Note: the PDK is modified. The flow below ran on IHP SG13G2 with a modified .lib file, in which the cells' delays, pin capacitances and power were randomly rescaled. The results are therefore not those of the original IHP SG13G2. The other PDK files (.lef, .gds, wire RC) are unchanged.

$ cat src/rtl/adaption_update_scheduler.sv
// Ambient-adaptation scheduler: periodic ALS reads, CCT hysteresis, stage timeouts and a
// double-buffered 3x3 matrix committed on frame boundaries (macro ADAPT_FRAME_SYNC_EN).
module adaption_update_scheduler #(
  parameter int REFRESH_PERIOD = 1000000,
  parameter int STAGE_TIMEOUT  = 65535,
  parameter int CCT_HYST       = 100
) (
  input  logic         clk,
  input  logic         rst,
  input  logic         enable,
  input  logic         force_update,
  input  logic         als_busy,
  output logic         als_read_req,
  input  logic [15:0]  cct_in,
  input  logic         cct_valid,
  input  logic [287:0] matrix_in,
  input  logic         matrix_valid,
  input  logic         frame_start,
  output logic [287:0] matrix_out,
  output logic         matrix_out_valid,
  output logic [2:0]   state_out,
  output logic         timeout_err,
  output logic [7:0]   update_count
);

  localparam logic [2:0] S_IDLE        = 3'd0;
  localparam logic [2:0] S_WAIT_PERIOD = 3'd1;
  localparam logic [2:0] S_REQ         = 3'd2;
  localparam logic [2:0] S_WAIT_CCT    = 3'd3;
  localparam logic [2:0] S_WAIT_MATRIX = 3'd4;
  localparam logic [2:0] S_WAIT_FRAME  = 3'd5;
  localparam logic [2:0] S_COMMIT      = 3'd6;
  localparam logic [2:0] S_ERROR       = 3'd7;

  localparam int PERIOD_W = $clog2(REFRESH_PERIOD + 1);
  localparam int STAGE_W  = $clog2(STAGE_TIMEOUT + 1);

  localparam logic [31:0]  ONE_Q16  = 32'h0001_0000;
  localparam logic [287:0] IDENTITY = {ONE_Q16, 32'h0, 32'h0,
                                       32'h0, ONE_Q16, 32'h0,
                                       32'h0, 32'h0, ONE_Q16};

  logic [2:0]          state_q, state_d;
  logic [PERIOD_W-1:0] period_cnt_q, period_cnt_d;
  logic [STAGE_W-1:0]  stage_cnt_q, stage_cnt_d;
  logic                req_q, req_d;
  logic                force_q, force_d;
  logic                timeout_q, timeout_d;
  logic                have_commit_q, have_commit_d;
  logic [15:0]         last_cct_q, last_cct_d;
  logic [15:0]         pending_cct_q, pending_cct_d;
  logic [7:0]          count_q, count_d;
  logic [287:0]        matrix_q, matrix_d;
  logic [287:0]        shadow_q;

`ifdef ADAPT_FRAME_SYNC_EN
  logic                armed_q, armed_d;
`else
  logic                unused_frame_start;
  assign unused_frame_start = frame_start;
`endif

  logic signed [16:0]  cct_diff;
  logic [16:0]         cct_abs;
  logic                within_hyst;

  assign cct_diff    = $signed({1'b0, cct_in}) - $signed({1'b0, last_cct_q});
  assign cct_abs     = cct_diff[16] ? $unsigned(-cct_diff) : $unsigned(cct_diff);
  assign within_hyst = cct_abs < 17'(CCT_HYST);

  always_comb begin
    // NOTE: every signal gets a default here so no path leaves one unassigned (no latches).
    state_d       = state_q;
    period_cnt_d  = '0;
    stage_cnt_d   = stage_cnt_q;
    req_d         = 1'b0;
    force_d       = force_q;
    timeout_d     = timeout_q;
    have_commit_d = have_commit_q;
    last_cct_d    = last_cct_q;
    pending_cct_d = pending_cct_q;
    count_d       = count_q;
    matrix_d      = matrix_q;
`ifdef ADAPT_FRAME_SYNC_EN
    armed_d       = armed_q;
`endif

    case (state_q)
      S_IDLE: begin
        if (enable) begin
          if (force_update) begin
            state_d = S_REQ;
            force_d = 1'b1;
          end else begin
            state_d = S_WAIT_PERIOD;
          end
        end
      end
      S_WAIT_PERIOD: begin
        if (!enable) begin
          state_d = S_IDLE;
        end else if (force_update) begin
          state_d = S_REQ;
          force_d = 1'b1;
        end else if (period_cnt_q == PERIOD_W'(REFRESH_PERIOD - 1)) begin
          state_d = S_REQ;
        end else begin
          period_cnt_d = period_cnt_q + 1'b1;
        end
      end
      S_REQ: begin
        if (!als_busy) begin
          req_d       = 1'b1;
          stage_cnt_d = '0;
          state_d     = S_WAIT_CCT;
        end
      end
      S_WAIT_CCT: begin
        if (cct_valid) begin
          if (have_commit_q && !force_q && within_hyst) begin
            state_d = S_WAIT_PERIOD;
          end else begin
            pending_cct_d = cct_in;
            stage_cnt_d   = '0;
            state_d       = S_WAIT_MATRIX;
          end
        end else if (stage_cnt_q == STAGE_W'(STAGE_TIMEOUT - 1)) begin
          state_d   = S_ERROR;
          timeout_d = 1'b1;
        end else begin
          stage_cnt_d = stage_cnt_q + 1'b1;
        end
      end
      S_WAIT_MATRIX: begin
        if (matrix_valid) begin
`ifdef ADAPT_FRAME_SYNC_EN
          state_d = S_WAIT_FRAME;
          armed_d = 1'b0;
`else
          state_d = S_COMMIT;
`endif
        end else if (stage_cnt_q == STAGE_W'(STAGE_TIMEOUT - 1)) begin
          state_d   = S_ERROR;
          timeout_d = 1'b1;
        end else begin
          stage_cnt_d = stage_cnt_q + 1'b1;
        end
      end
`ifdef ADAPT_FRAME_SYNC_EN
      S_WAIT_FRAME: begin
        // A frame_start on the entry cycle is ignored so the commit never lands mid-frame.
        armed_d = 1'b1;
        if (frame_start && armed_q) state_d = S_COMMIT;
      end
`endif
      S_COMMIT: begin
        matrix_d      = shadow_q;
        last_cct_d    = pending_cct_q;
        have_commit_d = 1'b1;
        count_d       = count_q + 1'b1;
        timeout_d     = 1'b0;
        force_d       = 1'b0;
        state_d       = enable ? S_WAIT_PERIOD : S_IDLE;
      end
      S_ERROR: begin
        force_d = 1'b0;
        state_d = enable ? S_WAIT_PERIOD : S_IDLE;
      end
      default: state_d = S_IDLE;
    endcase
  end

  // NOTE: sequential state uses non-blocking assignments so every flop samples pre-edge values.
  always_ff @(posedge clk or posedge rst) begin
    if (rst) begin
      state_q       <= S_IDLE;
      period_cnt_q  <= '0;
      stage_cnt_q   <= '0;
      req_q         <= 1'b0;
      force_q       <= 1'b0;
      timeout_q     <= 1'b0;
      have_commit_q <= 1'b0;
      last_cct_q    <= '0;
      pending_cct_q <= '0;
      count_q       <= '0;
      matrix_q      <= IDENTITY;
`ifdef ADAPT_FRAME_SYNC_EN
      armed_q       <= 1'b0;
`endif
    end else begin
      state_q       <= state_d;
      period_cnt_q  <= period_cnt_d;
      stage_cnt_q   <= stage_cnt_d;
      req_q         <= req_d;
      force_q       <= force_d;
      timeout_q     <= timeout_d;
      have_commit_q <= have_commit_d;
      last_cct_q    <= last_cct_d;
      pending_cct_q <= pending_cct_d;
      count_q       <= count_d;
      matrix_q      <= matrix_d;
`ifdef ADAPT_FRAME_SYNC_EN
      armed_q       <= armed_d;
`endif
    end
  end

  // NOTE: the shadow matrix has no reset; COMMIT is only reachable after it has been loaded.
  always_ff @(posedge clk) begin
    if (state_q == S_WAIT_MATRIX && matrix_valid) shadow_q <= matrix_in;
  end

  assign als_read_req     = req_q;
  assign matrix_out       = matrix_q;
  // matrix_out always holds a usable matrix (identity from reset), so valid is a constant level.
  assign matrix_out_valid = 1'b1;
  assign state_out        = state_q;
  assign timeout_err      = timeout_q;
  assign update_count     = count_q;

endmodule

$ cat config.mk
export PLATFORM = ihp-sg13g2
export DESIGN_NAME = adaption_update_scheduler
export DESIGN_NICKNAME = d
export VERILOG_FILES = /design/src/rtl/adaption_update_scheduler.sv
export SDC_FILE = /design/constraint.sdc
export NUM_CORES = 1
export LEC_CHECK = 0
export BUFFER_PORTS_ARGS = -buffer_cell sg13g2_buf_1
export CORE_MARGIN = 30
export CORE_UTILIZATION = 35
export CTS_CLUSTER_DIAMETER = 150
export DETAILED_ROUTE_END_ITERATION = 10
export LIB_FILES = /design/modified/sg13g2_stdcell_typ_1p20V_25C.lib
export PLACE_DENSITY = 0.65
export SLEW_MARGIN = 15
export SYNTH_ARGS = -nofsm -noshare
export SYNTH_HDL_FRONTEND = slang
export SYNTH_SLANG_ARGS = --single-unit
$ cat constraint.sdc
create_clock -name clk -period 10.6 [get_ports clk]
set_clock_uncertainty 0.1 [all_clocks]
set_input_delay 0.53 -clock clk [delete_from_list [all_inputs] [get_ports clk]]
set_output_delay 0.53 -clock clk [all_outputs]
set_load 0.01 [all_outputs]
$ cat ihp-sg13g2_excerpts/config.mk
# Some lines of ihp-sg13g2/config.mk
# A value set with ?= is a default, which the design's own settings replace.
export DONT_USE_CELLS += \
sg13g2_lgcp_1 \
sg13g2_sighold \
sg13g2_slgcp_1 \
sg13g2_dfrbp_2
export IO_PLACER_V ?= Metal2
export IO_PLACER_H ?= Metal3
export CORE_MARGIN ?= 17.5
export PLACE_DENSITY ?= 0.65
export MIN_ROUTING_LAYER    ?= Metal2
export MAX_ROUTING_LAYER    ?= Metal5
$ cat ihp-sg13g2_excerpts/tech.lef
# Some lines of ihp-sg13g2/lef/sg13g2_tech.lef
LAYER Metal2
  TYPE ROUTING ;
  DIRECTION VERTICAL ;
  PITCH 0.48 ;
  WIDTH 0.20 ;
END Metal2
LAYER Metal3
  TYPE ROUTING ;
  DIRECTION HORIZONTAL ;
  PITCH 0.42 ;
  WIDTH 0.20 ;
END Metal3
LAYER Metal4
  TYPE ROUTING ;
  DIRECTION VERTICAL ;
  PITCH 0.48 ;
  WIDTH 0.20 ;
END Metal4
LAYER Metal5
  TYPE ROUTING ;
  DIRECTION HORIZONTAL ;
  PITCH 0.42 ;
  WIDTH 0.20 ;
END Metal5
# Some lines of ihp-sg13g2/lef/sg13g2_stdcell.lef
SITE CoreSite
  CLASS CORE ;
  SIZE 0.48 BY 3.78 ;
END CoreSite
$ cat ihp-sg13g2_excerpts/setRC.tcl
# Some lines of ihp-sg13g2/setRC.tcl
# Resistance in kohm and capacitance in pF, per um of wire. Final timing uses extracted values instead.
set_layer_rc -layer Metal2 -resistance 2.53519E-03 -capacitance 1.69121E-04
set_layer_rc -layer Metal3 -resistance 1.54329E-03 -capacitance 1.82832E-04
set_layer_rc -layer Metal4 -resistance 6.31424E-04 -capacitance 1.66454E-04
set_layer_rc -layer Metal5 -resistance 6.84051E-04 -capacitance 8.57431E-05
set_wire_rc -signal -resistance 2.07259E-03 -capacitance 1.73072E-04
set_wire_rc -clock -resistance 2.48603E-03 -capacitance 1.44812E-04
$ cat ihp-sg13g2_excerpts/modified/cells.lib
/* modified .lib: these are not the original PDK's values */
/* Excerpt of the modified library that the flow read. Cells: for some kinds of gate, the type with
   the most instances after synthesis of the first run. Some cells of the worst setup path after
   layout of the first run are included. Delay tables are given for some arcs of that path, cut to
   the rows and columns near its slews and loads. Where several tables fit an arc's edges, the
   slowest sets its delay; tables that set no delay on this path are left out. Further tables are
   examples, with their first few index points only. Other cells, attributes and tables are omitted.
   */
/* /design/modified/sg13g2_stdcell_typ_1p20V_25C.lib (modified) */
library (sg13g2_stdcell_typ_1p20V_25C) {
  delay_model : table_lookup;
  capacitive_load_unit (1,pf);
  leakage_power_unit : "1pW";
  time_unit : "1ns";
  voltage_unit : "1V";
  input_threshold_pct_fall : 50;
  input_threshold_pct_rise : 50;
  nom_voltage : 1.2;
  output_threshold_pct_fall : 50;
  output_threshold_pct_rise : 50;
  slew_lower_threshold_pct_fall : 20;
  slew_lower_threshold_pct_rise : 20;
  slew_upper_threshold_pct_fall : 80;
  slew_upper_threshold_pct_rise : 80;
  power_lut_template (POWER_7x7ds1) {
    variable_1 : input_transition_time;
    variable_2 : total_output_net_capacitance;
  }
  lu_table_template (TIMING_DELAY_7x7ds1) {
    variable_1 : input_net_transition;
    variable_2 : total_output_net_capacitance;
  }
  power_lut_template (passive_POWER_7x1ds1) {
    variable_1 : input_transition_time;
  }
  cell (sg13g2_a21oi_1) {
    area : 9.072;
    cell_leakage_power : 54.949;
    pin (Y) {
      direction : "output";
      function : "!((A1*A2)+B1)";
    }
    pin (A1) {
      direction : "input";
      capacitance : 0.00406879;
    }
    pin (A2) {
      direction : "input";
      capacitance : 0.00411681;
    }
    pin (B1) {
      direction : "input";
      capacitance : 0.00388569;
    }
  }
  cell (sg13g2_a221oi_1) {
    area : 14.5152;
    pin (Y) {
      direction : "output";
      function : "!((A1*A2)+(B1*B2)+C1)";
      timing () {
        related_pin : "C1";
        timing_sense : negative_unate;
        timing_type : combinational;
        when : "(!A1 * !A2 * B1 * !B2)";
        cell_fall (TIMING_DELAY_7x7ds1) {
          index_1 ("0.0966, 0.174, 0.3294");
          index_2 ("0.001, 0.0234");
          values ( \
            "0.0934579, 0.22923", \
            "0.118655, 0.294525", \
            "0.151656, 0.392839" \
          );
        }
      }
    }
    pin (A1) {
      direction : "input";
      capacitance : 0.00400484;
    }
    pin (A2) {
      direction : "input";
      capacitance : 0.00405333;
    }
    pin (B1) {
      direction : "input";
      capacitance : 0.00394812;
    }
    pin (B2) {
      direction : "input";
      capacitance : 0.0040778;
    }
    pin (C1) {
      direction : "input";
      capacitance : 0.00385547;
    }
  }
  cell (sg13g2_and2_1) {
    area : 9.072;
    cell_leakage_power : 110.088;
    pin (X) {
      direction : "output";
      function : "(A*B)";
    }
    pin (A) {
      direction : "input";
      capacitance : 0.00335618;
    }
    pin (B) {
      direction : "input";
      capacitance : 0.00334768;
    }
  }
  cell (sg13g2_and4_1) {
    area : 14.5152;
    pin (X) {
      direction : "output";
      function : "(A*B*C*D)";
      timing () {
        related_pin : "A";
        timing_sense : positive_unate;
        timing_type : combinational;
        cell_rise (TIMING_DELAY_7x7ds1) {
          index_1 ("0.6408, 1.263");
          index_2 ("0.001, 0.0234");
          values ( \
            "0.436992, 0.593912", \
            "0.562691, 0.743237" \
          );
        }
      }
    }
    pin (A) {
      direction : "input";
      capacitance : 0.0031281;
    }
    pin (B) {
      direction : "input";
      capacitance : 0.00329444;
    }
    pin (C) {
      direction : "input";
      capacitance : 0.00328837;
    }
    pin (D) {
      direction : "input";
      capacitance : 0.00329888;
    }
  }
  cell (sg13g2_buf_1) {
    area : 7.2576;
    cell_leakage_power : 47.4363;
    pin (X) {
      direction : "output";
      function : "A";
      timing () {
        related_pin : "A";
        timing_sense : positive_unate;
        timing_type : combinational;
        cell_rise (TIMING_DELAY_7x7ds1) {
          index_1 ("0.3294, 0.6408, 1.263");
          index_2 ("0.039, 0.0648, 0.108, 0.18");
          values ( \
            "0.315118, 0.40678, 0.560421, 0.816755", \
            "0.37391, 0.465455, 0.618525, 0.874696", \
            "0.4585, 0.549315, 0.702592, 0.957431" \
          );
        }
      }
      internal_power () {
        related_pin : "A";
        rise_power (POWER_7x7ds1) {
          index_1 ("0.0186, 0.0966, 0.174");
          index_2 ("0.001, 0.0234");
          values ( \
            "0.00748589, 0.00802299", \
            "0.0071304, 0.00757063", \
            "0.00718016, 0.00750312" \
          );
        }
      }
    }
    pin (A) {
      direction : "input";
      capacitance : 0.00226339;
    }
  }
  cell (sg13g2_dfrbpq_1) {
    area : 48.9888;
    cell_leakage_power : 209.312;
    pin (Q) {
      direction : "output";
      function : "IQ";
      timing () {
        related_pin : "CLK";
        timing_sense : non_unate;
        timing_type : rising_edge;
        cell_rise (TIMING_DELAY_7x7ds1) {
          index_1 ("0.0186, 0.0966, 0.174");
          index_2 ("0.001, 0.0234, 0.039");
          values ( \
            "0.271983, 0.385507, 0.460877", \
            "0.337356, 0.451881, 0.527453", \
            "0.38202, 0.496335, 0.571888" \
          );
        }
      }
    }
    pin (CLK) {
      direction : "input";
      capacitance : 0.00254811;
      internal_power () {
        rise_power (passive_POWER_7x1ds1) {
          index_1 ("0.0186, 0.0966, 0.174");
          values ( \
            "0.0133666, 0.0128992, 0.0129311" \
          );
        }
      }
    }
    pin (D) {
      direction : "input";
      capacitance : 0.00130605;
    }
    pin (RESET_B) {
      direction : "input";
      capacitance : 0.00467973;
    }
    ff (IQ,IQN) {
      clear : "RESET_B'";
      clocked_on : "CLK";
      next_state : "D";
    }
  }
  cell (sg13g2_inv_1) {
    area : 5.4432;
    cell_leakage_power : 25.8313;
    pin (Y) {
      direction : "output";
      function : "!(A)";
      timing () {
        related_pin : "A";
        timing_sense : negative_unate;
        timing_type : combinational;
        cell_rise (TIMING_DELAY_7x7ds1) {
          index_1 ("0.0186, 0.0966");
          index_2 ("0.001, 0.0234");
          values ( \
            "0.0287906, 0.118856", \
            "0.0557668, 0.178331" \
          );
        }
      }
    }
    pin (A) {
      direction : "input";
      capacitance : 0.00367034;
    }
  }
  cell (sg13g2_mux2_1) {
    area : 18.144;
    cell_leakage_power : 179.827;
    pin (X) {
      direction : "output";
      function : "(!S*A0)+(S*A1)";
      timing () {
        related_pin : "S";
        timing_sense : negative_unate;
        timing_type : combinational;
        when : "(A0 * !A1)";
        cell_fall (TIMING_DELAY_7x7ds1) {
          index_1 ("0.3294, 0.6408, 1.263");
          index_2 ("0.001, 0.0234");
          values ( \
            "0.293154, 0.37959", \
            "0.351626, 0.438093", \
            "0.432612, 0.520019" \
          );
        }
      }
      internal_power () {
        related_pin : "S";
        rise_power (POWER_7x7ds1) {
          index_1 ("0.0186, 0.0966");
          index_2 ("0.001, 0.0234");
          values ( \
            "0.0112552, 0.0117271", \
            "0.0111419, 0.0115899" \
          );
        }
      }
    }
    pin (A0) {
      direction : "input";
      capacitance : 0.00375374;
    }
    pin (A1) {
      direction : "input";
      capacitance : 0.00389422;
    }
    pin (S) {
      direction : "input";
      capacitance : 0.00681792;
    }
  }
  cell (sg13g2_nand2_1) {
    area : 7.2576;
    cell_leakage_power : 38.1854;
    pin (Y) {
      direction : "output";
      function : "!(A*B)";
    }
    pin (A) {
      direction : "input";
      capacitance : 0.00294365;
    }
    pin (B) {
      direction : "input";
      capacitance : 0.00303768;
    }
  }
  cell (sg13g2_nand4_1) {
    area : 10.8864;
    pin (Y) {
      direction : "output";
      function : "!(A*B*C*D)";
      timing () {
        related_pin : "D";
        timing_sense : negative_unate;
        timing_type : combinational;
        cell_fall (TIMING_DELAY_7x7ds1) {
          index_1 ("0.0966, 0.174");
          index_2 ("0.001, 0.0234");
          values ( \
            "0.14796, 0.39438", \
            "0.17204, 0.426273" \
          );
        }
      }
    }
    pin (A) {
      direction : "input";
      capacitance : 0.00292845;
    }
    pin (B) {
      direction : "input";
      capacitance : 0.00307055;
    }
    pin (C) {
      direction : "input";
      capacitance : 0.00308965;
    }
    pin (D) {
      direction : "input";
      capacitance : 0.00305933;
    }
  }
  cell (sg13g2_nor2_1) {
    area : 7.2576;
    cell_leakage_power : 60.5342;
    pin (Y) {
      direction : "output";
      function : "!(A+B)";
    }
    pin (A) {
      direction : "input";
      capacitance : 0.00398329;
    }
    pin (B) {
      direction : "input";
      capacitance : 0.00382397;
    }
  }
  cell (sg13g2_nor2b_2) {
    area : 12.7008;
    pin (Y) {
      direction : "output";
      function : "!(A+!B_N)";
      timing () {
        related_pin : "B_N";
        timing_sense : positive_unate;
        timing_type : combinational;
        cell_rise (TIMING_DELAY_7x7ds1) {
          index_1 ("0.0966, 0.174, 0.3294");
          index_2 ("0.001, 0.0468");
          values ( \
            "0.127077, 0.274818", \
            "0.154595, 0.303201", \
            "0.194997, 0.345346" \
          );
        }
      }
    }
    pin (A) {
      direction : "input";
      capacitance : 0.00742986;
    }
    pin (B_N) {
      direction : "input";
      capacitance : 0.00351142;
    }
  }
  cell (sg13g2_o21ai_1) {
    area : 9.072;
    cell_leakage_power : 103.845;
    pin (Y) {
      direction : "output";
      function : "!((A1+A2)*B1)";
      timing () {
        related_pin : "A1";
        timing_sense : negative_unate;
        timing_type : combinational;
        cell_rise (TIMING_DELAY_7x7ds1) {
          index_1 ("0.0186, 0.0966, 0.174");
          index_2 ("0.039, 0.0648");
          values ( \
            "0.383941, 0.589301", \
            "0.42186, 0.627509", \
            "0.454487, 0.66038" \
          );
        }
      }
    }
    pin (A1) {
      direction : "input";
      capacitance : 0.0047876;
    }
    pin (A2) {
      direction : "input";
      capacitance : 0.00474365;
    }
    pin (B1) {
      direction : "input";
      capacitance : 0.00455767;
    }
  }
  cell (sg13g2_or3_1) {
    area : 12.7008;
    cell_leakage_power : 103.635;
    pin (X) {
      direction : "output";
      function : "(A+B+C)";
      timing () {
        related_pin : "A";
        timing_sense : positive_unate;
        timing_type : combinational;
        cell_rise (TIMING_DELAY_7x7ds1) {
          index_1 ("0.0186, 0.0966, 0.174");
          index_2 ("0.001, 0.0234");
          values ( \
            "0.129113, 0.264394", \
            "0.210884, 0.346954", \
            "0.266478, 0.404732" \
          );
        }
      }
    }
    pin (A) {
      direction : "input";
      capacitance : 0.0025164;
    }
    pin (B) {
      direction : "input";
      capacitance : 0.0024518;
    }
    pin (C) {
      direction : "input";
      capacitance : 0.00233099;
    }
  }
  cell (sg13g2_tiehi) {
    area : 7.2576;
    cell_leakage_power : 27.8717;
    pin (L_HI) {
      direction : "output";
      function : "1";
    }
  }
  cell (sg13g2_xnor2_1) {
    area : 14.5152;
    cell_leakage_power : 151.918;
    pin (Y) {
      direction : "output";
      function : "!(A^B)";
      timing () {
        related_pin : "A";
        timing_sense : non_unate;
        timing_type : combinational;
        cell_rise (TIMING_DELAY_7x7ds1) {
          index_1 ("0.0186, 0.0966");
          index_2 ("0.001, 0.0234, 0.039");
          values ( \
            "0.0679951, 0.233019, 0.345434", \
            "0.102422, 0.273229, 0.386099" \
          );
        }
      }
    }
    pin (A) {
      direction : "input";
      capacitance : 0.00522826;
    }
    pin (B) {
      direction : "input";
      capacitance : 0.00473213;
    }
  }
}
Results with the modified .lib:
* After elaboration in Yosys (flattened, before gate mapping) *
Cells that the tools add are included.

word-level totals
  word-level logic and storage cells = 82
  output and inout port bits = 302
  register bits = 659
  input port bits = 312

cells by class
  reduce and logical (&&, ||, !) cells = 15
  equal/unequal tests = 16
  add/sub/neg operators = 5
  $lt $le $gt $ge = 1
  muxes and demuxes = 32
  bitwise logic cells = 1

operators with widths
  operator                                                     count
  2-to-1 mux 16 bit                                            5
  2-to-1 mux 20 bit                                            4
  one-hot mux 16 bit (3 select lines)                          1
  2-to-1 mux 3 bit                                             9
  adder 20 x 1 -> 20 bit, second input constant                1
  equality test 20 bit, second input constant                  1
  one-hot mux 3 bit (6 select lines)                           1
  less-than comparator 17 x 7 -> 1 bit, second input constant  1
  2-to-1 mux 17 bit                                            1
  negator 17 bit                                               1
  subtractor 16 x 16 -> 17 bit                                 1
  adder 16 x 1 -> 16 bit, second input constant                1
  equality test 16 bit, second input constant                  1
  AND reduction 3 bit                                          4
  equality test 3 bit, second input constant                   3
  adder 8 x 1 -> 8 bit, second input constant                  1
  2-to-1 mux 1 bit                                             8
  inequality test 2 bit, second input constant                 4
  equality test 3 x 2 -> 1 bit, second input constant          2
  nonzero test 3 bit                                           2
  inequality test 2 x 1 -> 1 bit, second input constant        2
  inequality test 4 bit, second input constant                 1
  AND reduction 4 bit                                          1
  OR reduction 2 bit                                           2
  10 further kinds                                             12

* Logic depth before layout (Yosys ltp) *
Gate-level depths: netlist of the first run.

  word-level depth = 8
  gate-level depth with buffers = 20
  depth with buffers taken out = 13

* Worst setup path after synthesis of the first run *
No wires, ideal clock.

  path type = in2reg
  start = input cct_in[2]
  end = register pending_cct_q[8]
  arrival = 4,833 ps
  path slack = 5,446 ps
  stages = 17
  buffers on the path = 4
  path through = buf_16 inv_4 a221oi_1 a22oi_1 buf_4 a221oi_1 nor2_2 a221oi_1 a21oi_2 or2_1 or4_1 a221oi_1 nand2b_1 o21ai_1 buf_4 buf_8 mux2_1

between the ends
  longest elaborated chain between the ends = 7

RTL lines
  what                                    RTL line  text
  from (decl)                             14        input logic [15:0] cct_in,
  subtractor 16 x 16 -> 17 bit *          67        assign cct_diff = $signed({1'b0, cct_in}) - $signed({1'b0, last_cct_q});
  negator 17 bit                          68        assign cct_abs = cct_diff[16] ? $unsigned(-cct_diff) : $unsigned(cct_diff);
  2-to-1 mux 17 bit *                     68
  less-than comparator 17 x 7 -> 1 bit *  69        assign within_hyst = cct_abs < 17'(CCT_HYST);
  logical AND 1 bit *                     120       if (have_commit_q && !force_q && within_hyst) begin
  NOT 1 bit (no source line) *            n/a
  AND reduction 3 bit (no source line) *  n/a
  to (signal assigned)                    199       pending_cct_q <= pending_cct_d;
  to (decl)                               51        logic [15:0] pending_cct_q, pending_cct_d;

Every way passes the cells marked *; elsewhere a longest branch is shown, timed or not.
A chain may end at the register's enable or synchronous reset.

* Worst setup path after layout of the first run *
  start = register last_cct_q[3]
  end = register pending_cct_q[7]

between the ends
  longest elaborated chain between the ends = 7

RTL lines
  what                                    RTL line  text
  from (decl)                             50        logic [15:0] last_cct_q, last_cct_d;
  from (signal assigned)                  198       last_cct_q <= last_cct_d;
  subtractor 16 x 16 -> 17 bit *          67
  negator 17 bit                          68
  2-to-1 mux 17 bit *                     68
  less-than comparator 17 x 7 -> 1 bit *  69
  logical AND 1 bit *                     120
  NOT 1 bit (no source line) *            n/a
  AND reduction 3 bit (no source line) *  n/a

Marks and branches as above.

* Use of the excerpt's cells after synthesis of the first run *
cells by type
  cell              count  total area (um^2)
  dfrbpq_1          659    32,283.6
  mux2_1            601    10,904.5
  buf_1             123    892.7
  nor2_1            70     508.0
  nand2_1           54     391.9
  o21ai_1           38     344.7
  inv_1             37     201.4
  a21oi_1           33     299.4
  xnor2_1           25     362.9
  nand4_1           14     152.4
  a221oi_1          11     159.7
  and2_1            10     90.7
  or3_1             6      76.2
  and4_1            3      43.5
  nor2b_2           2      25.4
  tiehi             1      7.3
  other types (21)  177    2,048.1
  total             1,864  48,792.5

* Worst setup path after layout of the first run, arc by arc *
Loads are pin plus wire capacitance. Wire resistance can move a delay away from a plain table lookup.

launch
  path type = reg2reg
  clock arrival at the launching flip-flop = 0.4331 ns

arc by arc
  cell      timing arc  edges         input wire delay (ns)  input slew (ns)  load capacitance (pF)  arc delay (ns)
  dfrbpq_1  CLK to Q    rise to rise  0.0000                 0.0311           0.0285                 0.4203
  nor2b_2   B_N to Y    rise to rise  0.0004                 0.2107           0.0173                 0.2172
  a221oi_1  C1 to Y     rise to fall  0.0001                 0.1072           0.0069                 0.1343
  a22oi_1   A2 to Y     fall to rise  0.0001                 0.2138           0.0377                 0.6534
  a221oi_1  A1 to Y     rise to fall  0.0011                 0.6338           0.0138                 0.5681
  a221oi_1  A2 to Y     fall to rise  0.0002                 0.4253           0.0283                 0.8956
  a22oi_1   B1 to Y     rise to fall  0.0005                 0.7827           0.0127                 0.4724
  a221oi_1  B1 to Y     fall to rise  0.0002                 0.3678           0.0322                 0.9171
  and4_1    A to X      rise to rise  0.0003                 0.8530           0.0050                 0.5090
  nand4_1   D to Y      rise to fall  0.0000                 0.1126           0.0057                 0.2051
  a221oi_1  B1 to Y     fall to rise  0.0001                 0.2347           0.0110                 0.4660
  nand2b_1  B to Y      rise to fall  0.0001                 0.4223           0.0052                 0.1823
  o21ai_1   A1 to Y     fall to rise  0.0000                 0.1209           0.0490                 0.5117
  buf_1     A to X      rise to rise  0.0008                 0.5799           0.0841                 0.5210
  mux2_1    S to X      rise to fall  0.0019                 0.4426           0.0040                 0.3261

at the end point
  arrival = 7.4386 ns
  data required time = 10.7301 ns
  path slack = 3.2914 ns

Results with the modified .lib:
==> flow_summary.json, run 1 <==
{
  "wl_um": 112000,
  "io_buffers": 611,
  "cp_cell_sequence": "nor2b_2 -> a221oi_1 -> a22oi_1 -> a221oi_1 -> a221oi_1 -> a22oi_1 -> a221oi_1 -> and4_1 -> nand4_1 -> a221oi_1 -> nand2b_1 -> o21ai_1 -> buf_1 -> mux2_1",
  "cts_tree": "done",
  "syn_area_um2": 48800,
  "status": "complete, but fails checks",
  "worstMarginPinSlew_ns": 0.853,
  "crit_arrival_ns": 7.44,
  "yosysUniqueCellTypes": 37,
  "rsz0062_at_grt": "false",
  "hold_viol_final": 0,
  "die_area_um2": 188000,
  "gp_congestion": 0.622,
  "crit_fanout": 8,
  "clock-sinks": 659,
  "fp.dieH_um": 433,
  "numCtsBuffers": 100,
  "cp_common_cell": "a221oi_1",
  "fin_ws_ns": 3.29,
  "critPathTopFamily": "compound AO/OA/AOI/OAI gates",
  "start_util": 0.353,
  "seq_area_frac_synth": 0.662,
  "yosysWarnings": 1,
  "grt-ovfl-total": 0,
  "die_w_um": 433,
  "fin_util": 0.439,
  "synth_area_leader_cell": "dfrbpq_1",
  "synth_compound_area_frac": 0.0251,
  "cts_resized": 0,
  "violations": "fanout limit",
  "n_fill_cell": 7766,
  "clk_latency_ns": 0.48,
  "first_global_vias": 18841,
  "p_leak_nw": 2540,
  "relSlewSlack": 0.660,
  "synth-xor-area-share": 0.0110,
  "maxCapViolations": 0,
  "syn_area_per_cell_um2": 26.2,
  "hp-start": "matrix_in[156]",
  "area_growth_syn_to_layout_pct": 24.4,
  "dr.pass1.iters": 4,
  "drc": 0,
  "vias_per_cell": 5.87,
  "yosys.area_share.simple": 0.0488,
  "cp.required_ns": 10.73,
  "dpl_worst_slack_ns": 3.06,
  "nNetsFinal": 3224,
  "row_count": 98,
  "critical_path.startpoint_type": "flop",
  "grt_pass1_wl_um": 159000,
  "vias": 17155,
  "grt_usage": 0.0752,
  "grt_max_degree": 17,
  "p_per_area_nw_per_um2": 167,
  "muxShareOfSynthArea": 0.223,
  "endpoint_kind": "flop",
  "path_clk_slew_ns": 0.03,
  "htree_levels": 4,
  "cpPeakStageDelay_ns": 0.92,
  "synth_comb_area_leader": "multiplexers",
  "holdBufCountCts": 0,
  "slew_viol_final": 0,
  "cts_setup_buffers": 0,
  "detail-route-antenna-nets": 0,
  "drive_above_1_share": 0.0424,
  "fin_crit_sh": 0.689,
  "cp_slowest_cell": "a221oi_1",
  "yosys-top-cells-area": "dfrbpq_1, mux2_1, buf_1",
  "ioPinCount": 614,
  "fanout_violations": 1,
  "max_freq_mhz": 137,
  "irDropWorstVdd_mv": 1.62,
  "wl_per_cell_um": 38.2,
  "path_class": "flop to flop",
  "syn_inst": 1864,
  "r2r-start": "last_cct_q[3]",
  "r2r_setup_slack_ns": 3.29,
  "grt_antenna_before_repair": 4,
  "place_hpwl_um": 91800,
  "cts_root_buf": "buf_16",
  "first_iter_violations": 877,
  "ys_seq_elements": 659,
  "setup_tns_ns": 0,
  "min_path_type": "input pin to flop",
  "finalCriticalPeriod_ns": 7.31,
  "critPathLaunch": "last_cct_q[3]",
  "synth_top_area_frac": 0.662,
  "finalSetupViolCount": 0,
  "clk_path_buf_depth": 3,
  "cp_num_buf_inv": 1,
  "core_um2": 138000,
  "num_antenna_cells": 0,
  "taps": 0
}
-- Yosys cell counts, drive strengths merged --
cell and n:
a21o 21, a21oi 36, a221oi 11, a22oi 10, and2 10, and3 7, and4 3, buf 142
dfrbpq 659, inv 39, mux2 601, nand2 54, nand2b 20, nand3 22, nand3b 4, nand4 14
nor2 71, nor2b 15, nor3 26, nor4 8, o21ai 38, or2 5, or3 6, or4 4
tiehi 1, xnor2 25, xor2 12
-- worst register-to-register path: stages (launching register included) --
cell and delay (ns):
dfrbpq_1 0.42, nor2b_2 0.22, a221oi_1 0.13, a22oi_1 0.65, a221oi_1 0.57, a221oi_1 0.90, a22oi_1 0.47, a221oi_1 0.92
and4_1 0.51, nand4_1 0.21, a221oi_1 0.47, nand2b_1 0.18, o21ai_1 0.51, buf_1 0.52, mux2_1 0.33
-- metrics by stage --
step	instances	total power, W	cell area, µm²	hold slack, ns
finish	2924	0.0101	60700	0.217
global route	2924	0.0104	60700	-0.0102
CTS	2911	0.0102	60500	0.109
detailed placement	2797	0.00743	55400	0.382
global placement	2797	0.00737	55400	0.367
floorplan	2152	0.00693	50900	0.350
-- cells by family (layout without fill, tap and decap cells) --
group                  count (synthesis)  count (layout)
multiplexers                         601             601
other                                  1             289
AND/OR/NAND/NOR                      269             269
AO/OA/AOI/OAI                        116             116
buffers and inverters                181             953
flip-flops                           659             659
XOR/XNOR                              37              37
-- cell type report --
class	instances	area, µm²	share of cell area
clock buffer	113	5130	0.0844
clock inverter	1	10.9	0.000179
inverter	39	223	0.00368
multi-input combinational	1023	15000	0.248
sequential	659	32300	0.532
tie	289	2100	0.0345
timing repair buffer	800	5920	0.0976
-- sequential cells by signal, summed over array words and instances (netlist names) --
signal,flops
state_out,3
force_q,1
pending_cct_q,16
matrix_out,288
shadow_q,288
als_read_req,1
have_commit_q,1
last_cct_q,16
timeout_err,1
stage_cnt_q,16
period_cnt_q,20
update_count,8
-- report_power, final --
| part | internal, W | switching (W) | total (W) |
|---|---|---|---|
| registers | 0.00556 | 0.000377 | 0.00593 |
| logic | 0.000835 | 0.000615 | 0.00145 |
| clock network | 0.00202 | 0.000734 | 0.00276 |
-- path summary, 6_finish.rpt --
| kind | endpoint | cells after the start |
|---|---|---|
| worst min register to register | matrix_out[272] | 1 |
| min in group asynchronous | matrix_out[40] | 3 |
| worst max-delay path | pending_cct_q[7] | 14 |
| worst max register to register | pending_cct_q[7] | 14 |
| worst min-delay path | shadow_q[156] | 2 |
| max in group asynchronous | matrix_out[257] | 9 |
-- metal layers --
metal	track usage	share of wire	routed length [µm]
Metal4	0.000507	0.016	1740
Metal5	0.000251	0.0016	176
Metal2	0.169	0.49	54800
Metal3	0.134	0.49	54900
-- layout by cell type (no fill, tap or decap) --
cell / netlist / final
buf_1: 123 / 787
nand3_1: 22 / 22
or3_1: 6 / 6
xor2_1: 12 / 12
and2_1: 10 / 10
buf_16: 2 / 113
nand3b_1: 4 / 4
nor3_1: 26 / 26
or4_1: 4 / 4
nor2b_2: 2 / 2
dlygate4sd3_1: 0 / 13
nor4_1: 7 / 7
a21oi_2: 3 / 3
nor4_2: 1 / 1
inv_1: 37 / 37
nor2b_1: 13 / 13
a21o_1: 21 / 21
dfrbpq_1: 659 / 659
a221oi_1: 11 / 11
tiehi: 1 / 289
nand2_1: 54 / 54
mux2_1: 601 / 601
nor2_2: 1 / 1
inv_4: 2 / 3
and3_1: 7 / 7
or2_1: 5 / 5
and4_1: 3 / 3
nand4_1: 14 / 14
nand2b_2: 1 / 1
a21oi_1: 33 / 33
xnor2_1: 25 / 25
nor2_1: 70 / 70
a22oi_1: 10 / 10
nand2b_1: 19 / 19
o21ai_1: 38 / 38
No activity file was read; power rests on OpenSTA's default activity.
==> run 2, diff against run 1 <==
Settings changed: PLACE_DENSITY 0.65 to 0.63.
Clock period 10.6 ns to 7.15 ns, I/O delays scaled along.
Results with the modified .lib:
==> flow_summary.json, run 2 (synthesis gave the netlist of run 1 again) <==
{
  "status": "complete, but fails checks",
  "violations": "fanout limit",
  "grt-busiest-layer": "Metal2",
  "cp_common_cell": "a221oi_1",
  "rsz0062_at_grt": "false",
  "r2r_end": "pending_cct_q[9]",
  "finalSetupViolCount": 0,
  "use_metal4": 0.00152,
  "grt-ovfl-total": 0,
  "hp-start": "matrix_in[144]",
  "worstMarginPinSlew_ns": 0.990,
  "r2r_setup_slack_ns": 0.92,
  "first_global_vias": 19588,
  "dr.pass1.iters": 5,
  "slew_viol_final": 0,
  "whs_endpoint": "shadow_q[144]",
  "grt_pass1_wl_um": 165000,
  "fin_util": 0.460,
  "grt_max_degree": 17,
  "gp_congestion": 0.626,
  "n_fill_cell": 7558,
  "r2r-start": "last_cct_q[0]",
  "crit_fanout": 8,
  "row_count": 98,
  "gr-usage-metal2": 0.177,
  "detail-route-antenna-nets": 0,
  "grt_usage": 0.0779,
  "min_path_type": "input pin to flop",
  "cts_resized": 0,
  "fp.dieH_um": 433,
  "fanout_violations": 1,
  "htree_levels": 4,
  "fin_crit_sh": 0.872,
  "drive_above_1_share": 0.0416,
  "drc": 0,
  "grt_antenna_before_repair": 2,
  "wl_per_cell_um": 37.4,
  "irDropWorstVdd_mv": 2.84,
  "cpPeakStageDelay_ns": 0.78,
  "cp.required_ns": 7.29,
  "core_um2": 138000,
  "nNetsFinal": 3398,
  "finalCriticalPeriod_ns": 6.23,
  "gr-usage-metal3": 0.136,
  "layout_common_cells": "buf_1, dfrbpq_1, mux2_1",
  "start_util": 0.353,
  "area_growth_syn_to_layout_pct": 30.2,
  "max_freq_mhz": 160,
  "cp_cell_sequence": "nor2b_2 -> a221oi_1 -> a22oi_1 -> a221oi_1 -> buf_1 -> nor2_2 -> a221oi_1 -> a21oi_2 -> or2_1 -> or4_1 -> a221oi_1 -> nand2b_1 -> o21ai_1 -> buf_2 -> mux2_1",
  "die_w_um": 433,
  "p_per_area_nw_per_um2": 238,
  "power_w": 0.0151,
  "maxCapViolations": 0,
  "r2r_cells": 15,
  "relSlewSlack": 0.605,
  "crit_arrival_ns": 6.38,
  "place_hpwl_um": 93000,
  "die_area_um2": 188000,
  "first_iter_violations": 681,
  "numCtsBuffers": 100,
  "p_leak_nw": 2490,
  "num_antenna_cells": 0,
  "clk_path_buf_depth": 3,
  "clock-sinks": 659,
  "endpoint_kind": "flop",
  "hold_depth": 2,
  "critical_path.startpoint_type": "flop",
  "vias": 17707,
  "vias_per_cell": 5.72,
  "io_buffers": 611,
  "final_common_cell": "buf_1",
  "ioPinCount": 614,
  "setup_tns_ns": 0,
  "path_clk_slew_ns": 0.03,
  "clk_latency_ns": 0.46,
  "taps": 0,
  "cts_root_buf": "buf_16",
  "hold_viol_final": 0,
  "cp_slowest_cell": "a221oi_1",
  "path_class": "flop to flop",
  "wl_um": 116000,
  "cts_tree": "done"
}
[run 2: cell count changes in the layout (fill, tap and decap cells not counted)]
| cell | delta |
|---|---|
| inv_1 | -1 |
| buf_4 | +1 |
| dlygate4sd3_1 | +171 |
| inv_2 | +1 |
| buf_1 | -1 |
| buf_2 | +3 |
[run 2: worst max-delay path by stage]
stage	slack, ns	cells past startpoint	endpoint	from
after floorplan	1.79	1	als_read_req	rst
after global placement	0.58	17	pending_cct_q[8]	cct_in[2]
after detailed placement	0.47	17	stage_cnt_q[7]	cct_in[2]
after CTS	0.58	15	stage_cnt_q[4]	last_cct_q[0]
after global routing	0.51	15	stage_cnt_q[4]	last_cct_q[0]
final	0.92	15	pending_cct_q[9]	last_cct_q[0]
[run 2: layout make-up]
| cell class | count | area [µm²] | share of cell area |
|---|---|---|---|
| flip-flops and latches | 659 | 32300 | 0.508 |
| clock buffers | 113 | 5130 | 0.0807 |
| clock inverters | 1 | 10.9 | 0.000171 |
| tie cells | 289 | 2100 | 0.0330 |
| multi-input cells | 1023 | 15000 | 0.237 |
| inverters | 39 | 225 | 0.00354 |
| repair buffers | 974 | 8750 | 0.138 |
[run 2: layer usage]
| layer | vias to the layer above | routed length (µm) |
|---|---|---|
| Metal2 | 8226 | 57600 |
| Metal5 | - | 28 |
| Metal4 | 4 | 1880 |
| Metal3 | 285 | 56400 |
| Metal1 | 9192 | - |
[run 2: where the power goes]
| group | total [W] | switching, W | internal, W |
|---|---|---|---|
| logic | 0.00223 | 0.000919 | 0.00131 |
| registers | 0.00882 | 0.000576 | 0.00824 |
| clock network | 0.00409 | 0.00109 | 0.00299 |
| total | 0.0151 | 0.00258 | 0.0125 |
[run 2: metrics by stage]
step                      cell area [µm²]  std cells  setup WS [ns]  hold WS (ns)
final                               63500       3098          0.916        0.0734
after global routing                63500       3098          0.514      -0.00689
after CTS                           62900       3060          0.583      0.000241
after global placement              55400       2797          0.585         0.364
after floorplan                     50900       2152           1.79         0.342
after detailed placement            55400       2797          0.474         0.365
[run 2: timing repair]
item | 4_1_cts | 5_1_grt
endpoints found under the hold margin | 149 | 35
endpoints found under the setup margin | 0 | 16
setup buffers | 0 | 3
hold buffers | 149 | 35
[run 2: critical path: cells and delay by family (launching register included)]
family,cells,cell delay [ns]
multiplexers,1,0.28
buffers and inverters,2,0.65
AO/OA/AOI/OAI,7,3.44
flip-flops,1,0.34
AND/OR/NAND/NOR,5,1.22
==> run 3, diff against run 2 <==
Settings changed: CORE_UTILIZATION 35 to 53, PLACE_DENSITY 0.63 to 0.87.
Results with the modified .lib:
==> flow_summary.json, run 3 (synthesis gave the netlist of run 1 again) <==
{
  "status": "complete, but fails checks",
  "violations": "fanout limit",
  "grt-ovfl-total": 0,
  "path_class": "flop to flop",
  "fp.dieH_um": 363,
  "grt_usage": 0.116,
  "cpPeakStageDelay_ns": 0.86,
  "whs_ns": 0.0755,
  "grt_max_degree": 17,
  "r2r_cells": 14,
  "vias": 18874,
  "area_growth_syn_to_layout_pct": 25.8,
  "cp.required_ns": 7.29,
  "hold_viol_final": 0,
  "place_hpwl_um": 89500,
  "irDropWorstVdd_mv": 6.85,
  "grt_pass1_wl_um": 171000,
  "drc": 0,
  "clk_latency_ns": 0.46,
  "cp_cell_sequence": "nor2b_2 -> a221oi_1 -> a22oi_1 -> a221oi_1 -> a221oi_1 -> a21o_1 -> a221oi_1 -> or4_1 -> o21ai_1 -> a221oi_1 -> nand2b_1 -> o21ai_1 -> buf_2 -> mux2_1",
  "rsz0062_at_grt": "false",
  "cp_common_cell": "a221oi_1",
  "core_um2": 91600,
  "fanout_violations": 1,
  "clock-sinks": 659,
  "final_common_cell": "buf_1",
  "cts_tree": "done",
  "first_iter_violations": 1271,
  "detail-route-antenna-nets": 0,
  "clk_path_buf_depth": 3,
  "io_buffers": 611,
  "p_leak_nw": 1180,
  "die_area_um2": 132000,
  "dpl_worst_slack_ns": 0.524,
  "num_antenna_cells": 0,
  "fin_ws_ns": 0.546,
  "cp.depth": 14,
  "critical_path.startpoint_type": "flop",
  "crit_arrival_ns": 6.74,
  "relSlewSlack": 0.700,
  "vias_per_cell": 6.36,
  "fin_crit_sh": 0.924,
  "critPathTopFamily": "compound AO/OA/AOI/OAI gates",
  "grt_antenna_before_repair": 0,
  "path_clk_slew_ns": 0.03,
  "nNetsFinal": 3267,
  "endpoint_kind": "flop",
  "hold_depth": 2,
  "row_count": 80,
  "max_freq_mhz": 151,
  "htree_levels": 4,
  "first_global_vias": 19577,
  "worstMarginPinSlew_ns": 0.753,
  "dr.pass1.iters": 5,
  "numCtsBuffers": 100,
  "gp_congestion": 0.653,
  "power_w": 0.0152,
  "holdBufCountCts": 33,
  "start_util": 0.533,
  "layout_common_cells": "buf_1, dfrbpq_1, mux2_1",
  "min_path_type": "input pin to flop",
  "wl_um": 122000,
  "cp_num_buf_inv": 1,
  "setup_tns_ns": 0,
  "cp_slowest_cell": "a221oi_1",
  "ioPinCount": 614,
  "p_per_area_nw_per_um2": 248,
  "die_w_um": 363,
  "cts_resized": 0,
  "cts_setup_buffers": 0,
  "finalSetupViolCount": 0,
  "drive_above_1_share": 0.0425,
  "maxCapViolations": 0,
  "cts_root_buf": "buf_16",
  "crit_fanout": 8,
  "taps": 0,
  "wl_per_cell_um": 41.2,
  "slew_viol_final": 0,
  "finalCriticalPeriod_ns": 6.60
}
run 3: changes by cell type in the layout (fill, tap and decap cells not counted):
| cell | delta |
|---|---|
| buf_2 | -2 |
| dlygate4sd3_1 | -131 |
| buf_4 | -1 |
| buf_1 | +3 |
run 3: final cells by class:
type / count / area (µm²)
fill: 3565 / 30200
timing repair buffer: 843 / 6600
multi-input combinational: 1023 / 15000
clock buffer: 113 / 5130
clock inverter: 1 / 10.9
sequential: 659 / 32300
inverter: 39 / 225
tie: 289 / 2100
run 3: power by group:
group          total (W)  switching (W)  internal, W
Sequential       0.00888       0.000638      0.00824
Combinational    0.00224       0.000985      0.00125
Clock            0.00411        0.00111      0.00300
Total             0.0152        0.00273       0.0125
run 3: path summary, 6_finish.rpt:
| kind | startpoint | end | slack (ns) |
|---|---|---|---|
| worst max-delay path | last_cct_q[0] | pending_cct_q[8] | 0.55 |
| worst min-delay path | matrix_in[107] | shadow_q[107] | 0.08 |
| worst max register to register | last_cct_q[0] | pending_cct_q[8] | 0.55 |
| worst min register to register | update_count[6] | update_count[6] | 0.39 |
| max in group asynchronous | rst | matrix_out[149] | 4.72 |
| min in group asynchronous | rst | matrix_out[48] | 0.64 |
run 3: worst reg2reg max path: stages, from the launching register on:
cell,delay [ns]
dfrbpq_1,0.36
nor2b_2,0.21
a221oi_1,0.24
a22oi_1,0.63
a221oi_1,0.51
a221oi_1,0.86
a21o_1,0.48
a221oi_1,0.29
or4_1,0.60
o21ai_1,0.32
a221oi_1,0.37
nand2b_1,0.21
o21ai_1,0.53
buf_2,0.41
mux2_1,0.28
run 3: stage by stage:
stage	utilization	instance area (µm²)	instances
floorplan	-	50900	2152
global placement	0.605	55400	2800
detailed placement	0.605	55400	2800
CTS	0.667	61100	2947
global route	0.670	61400	2967
finish	0.670	61400	2967
run 3: metal layers:
metal	wire length (µm)	GRT usage	share of wire	vias to the layer above
Metal1	-	-	-	8947
Metal5	143	0.000334	0.0012	-
Metal3	55200	0.188	0.45	695
Metal2	61500	0.280	0.50	9220
Metal4	5500	0.00497	0.045	12
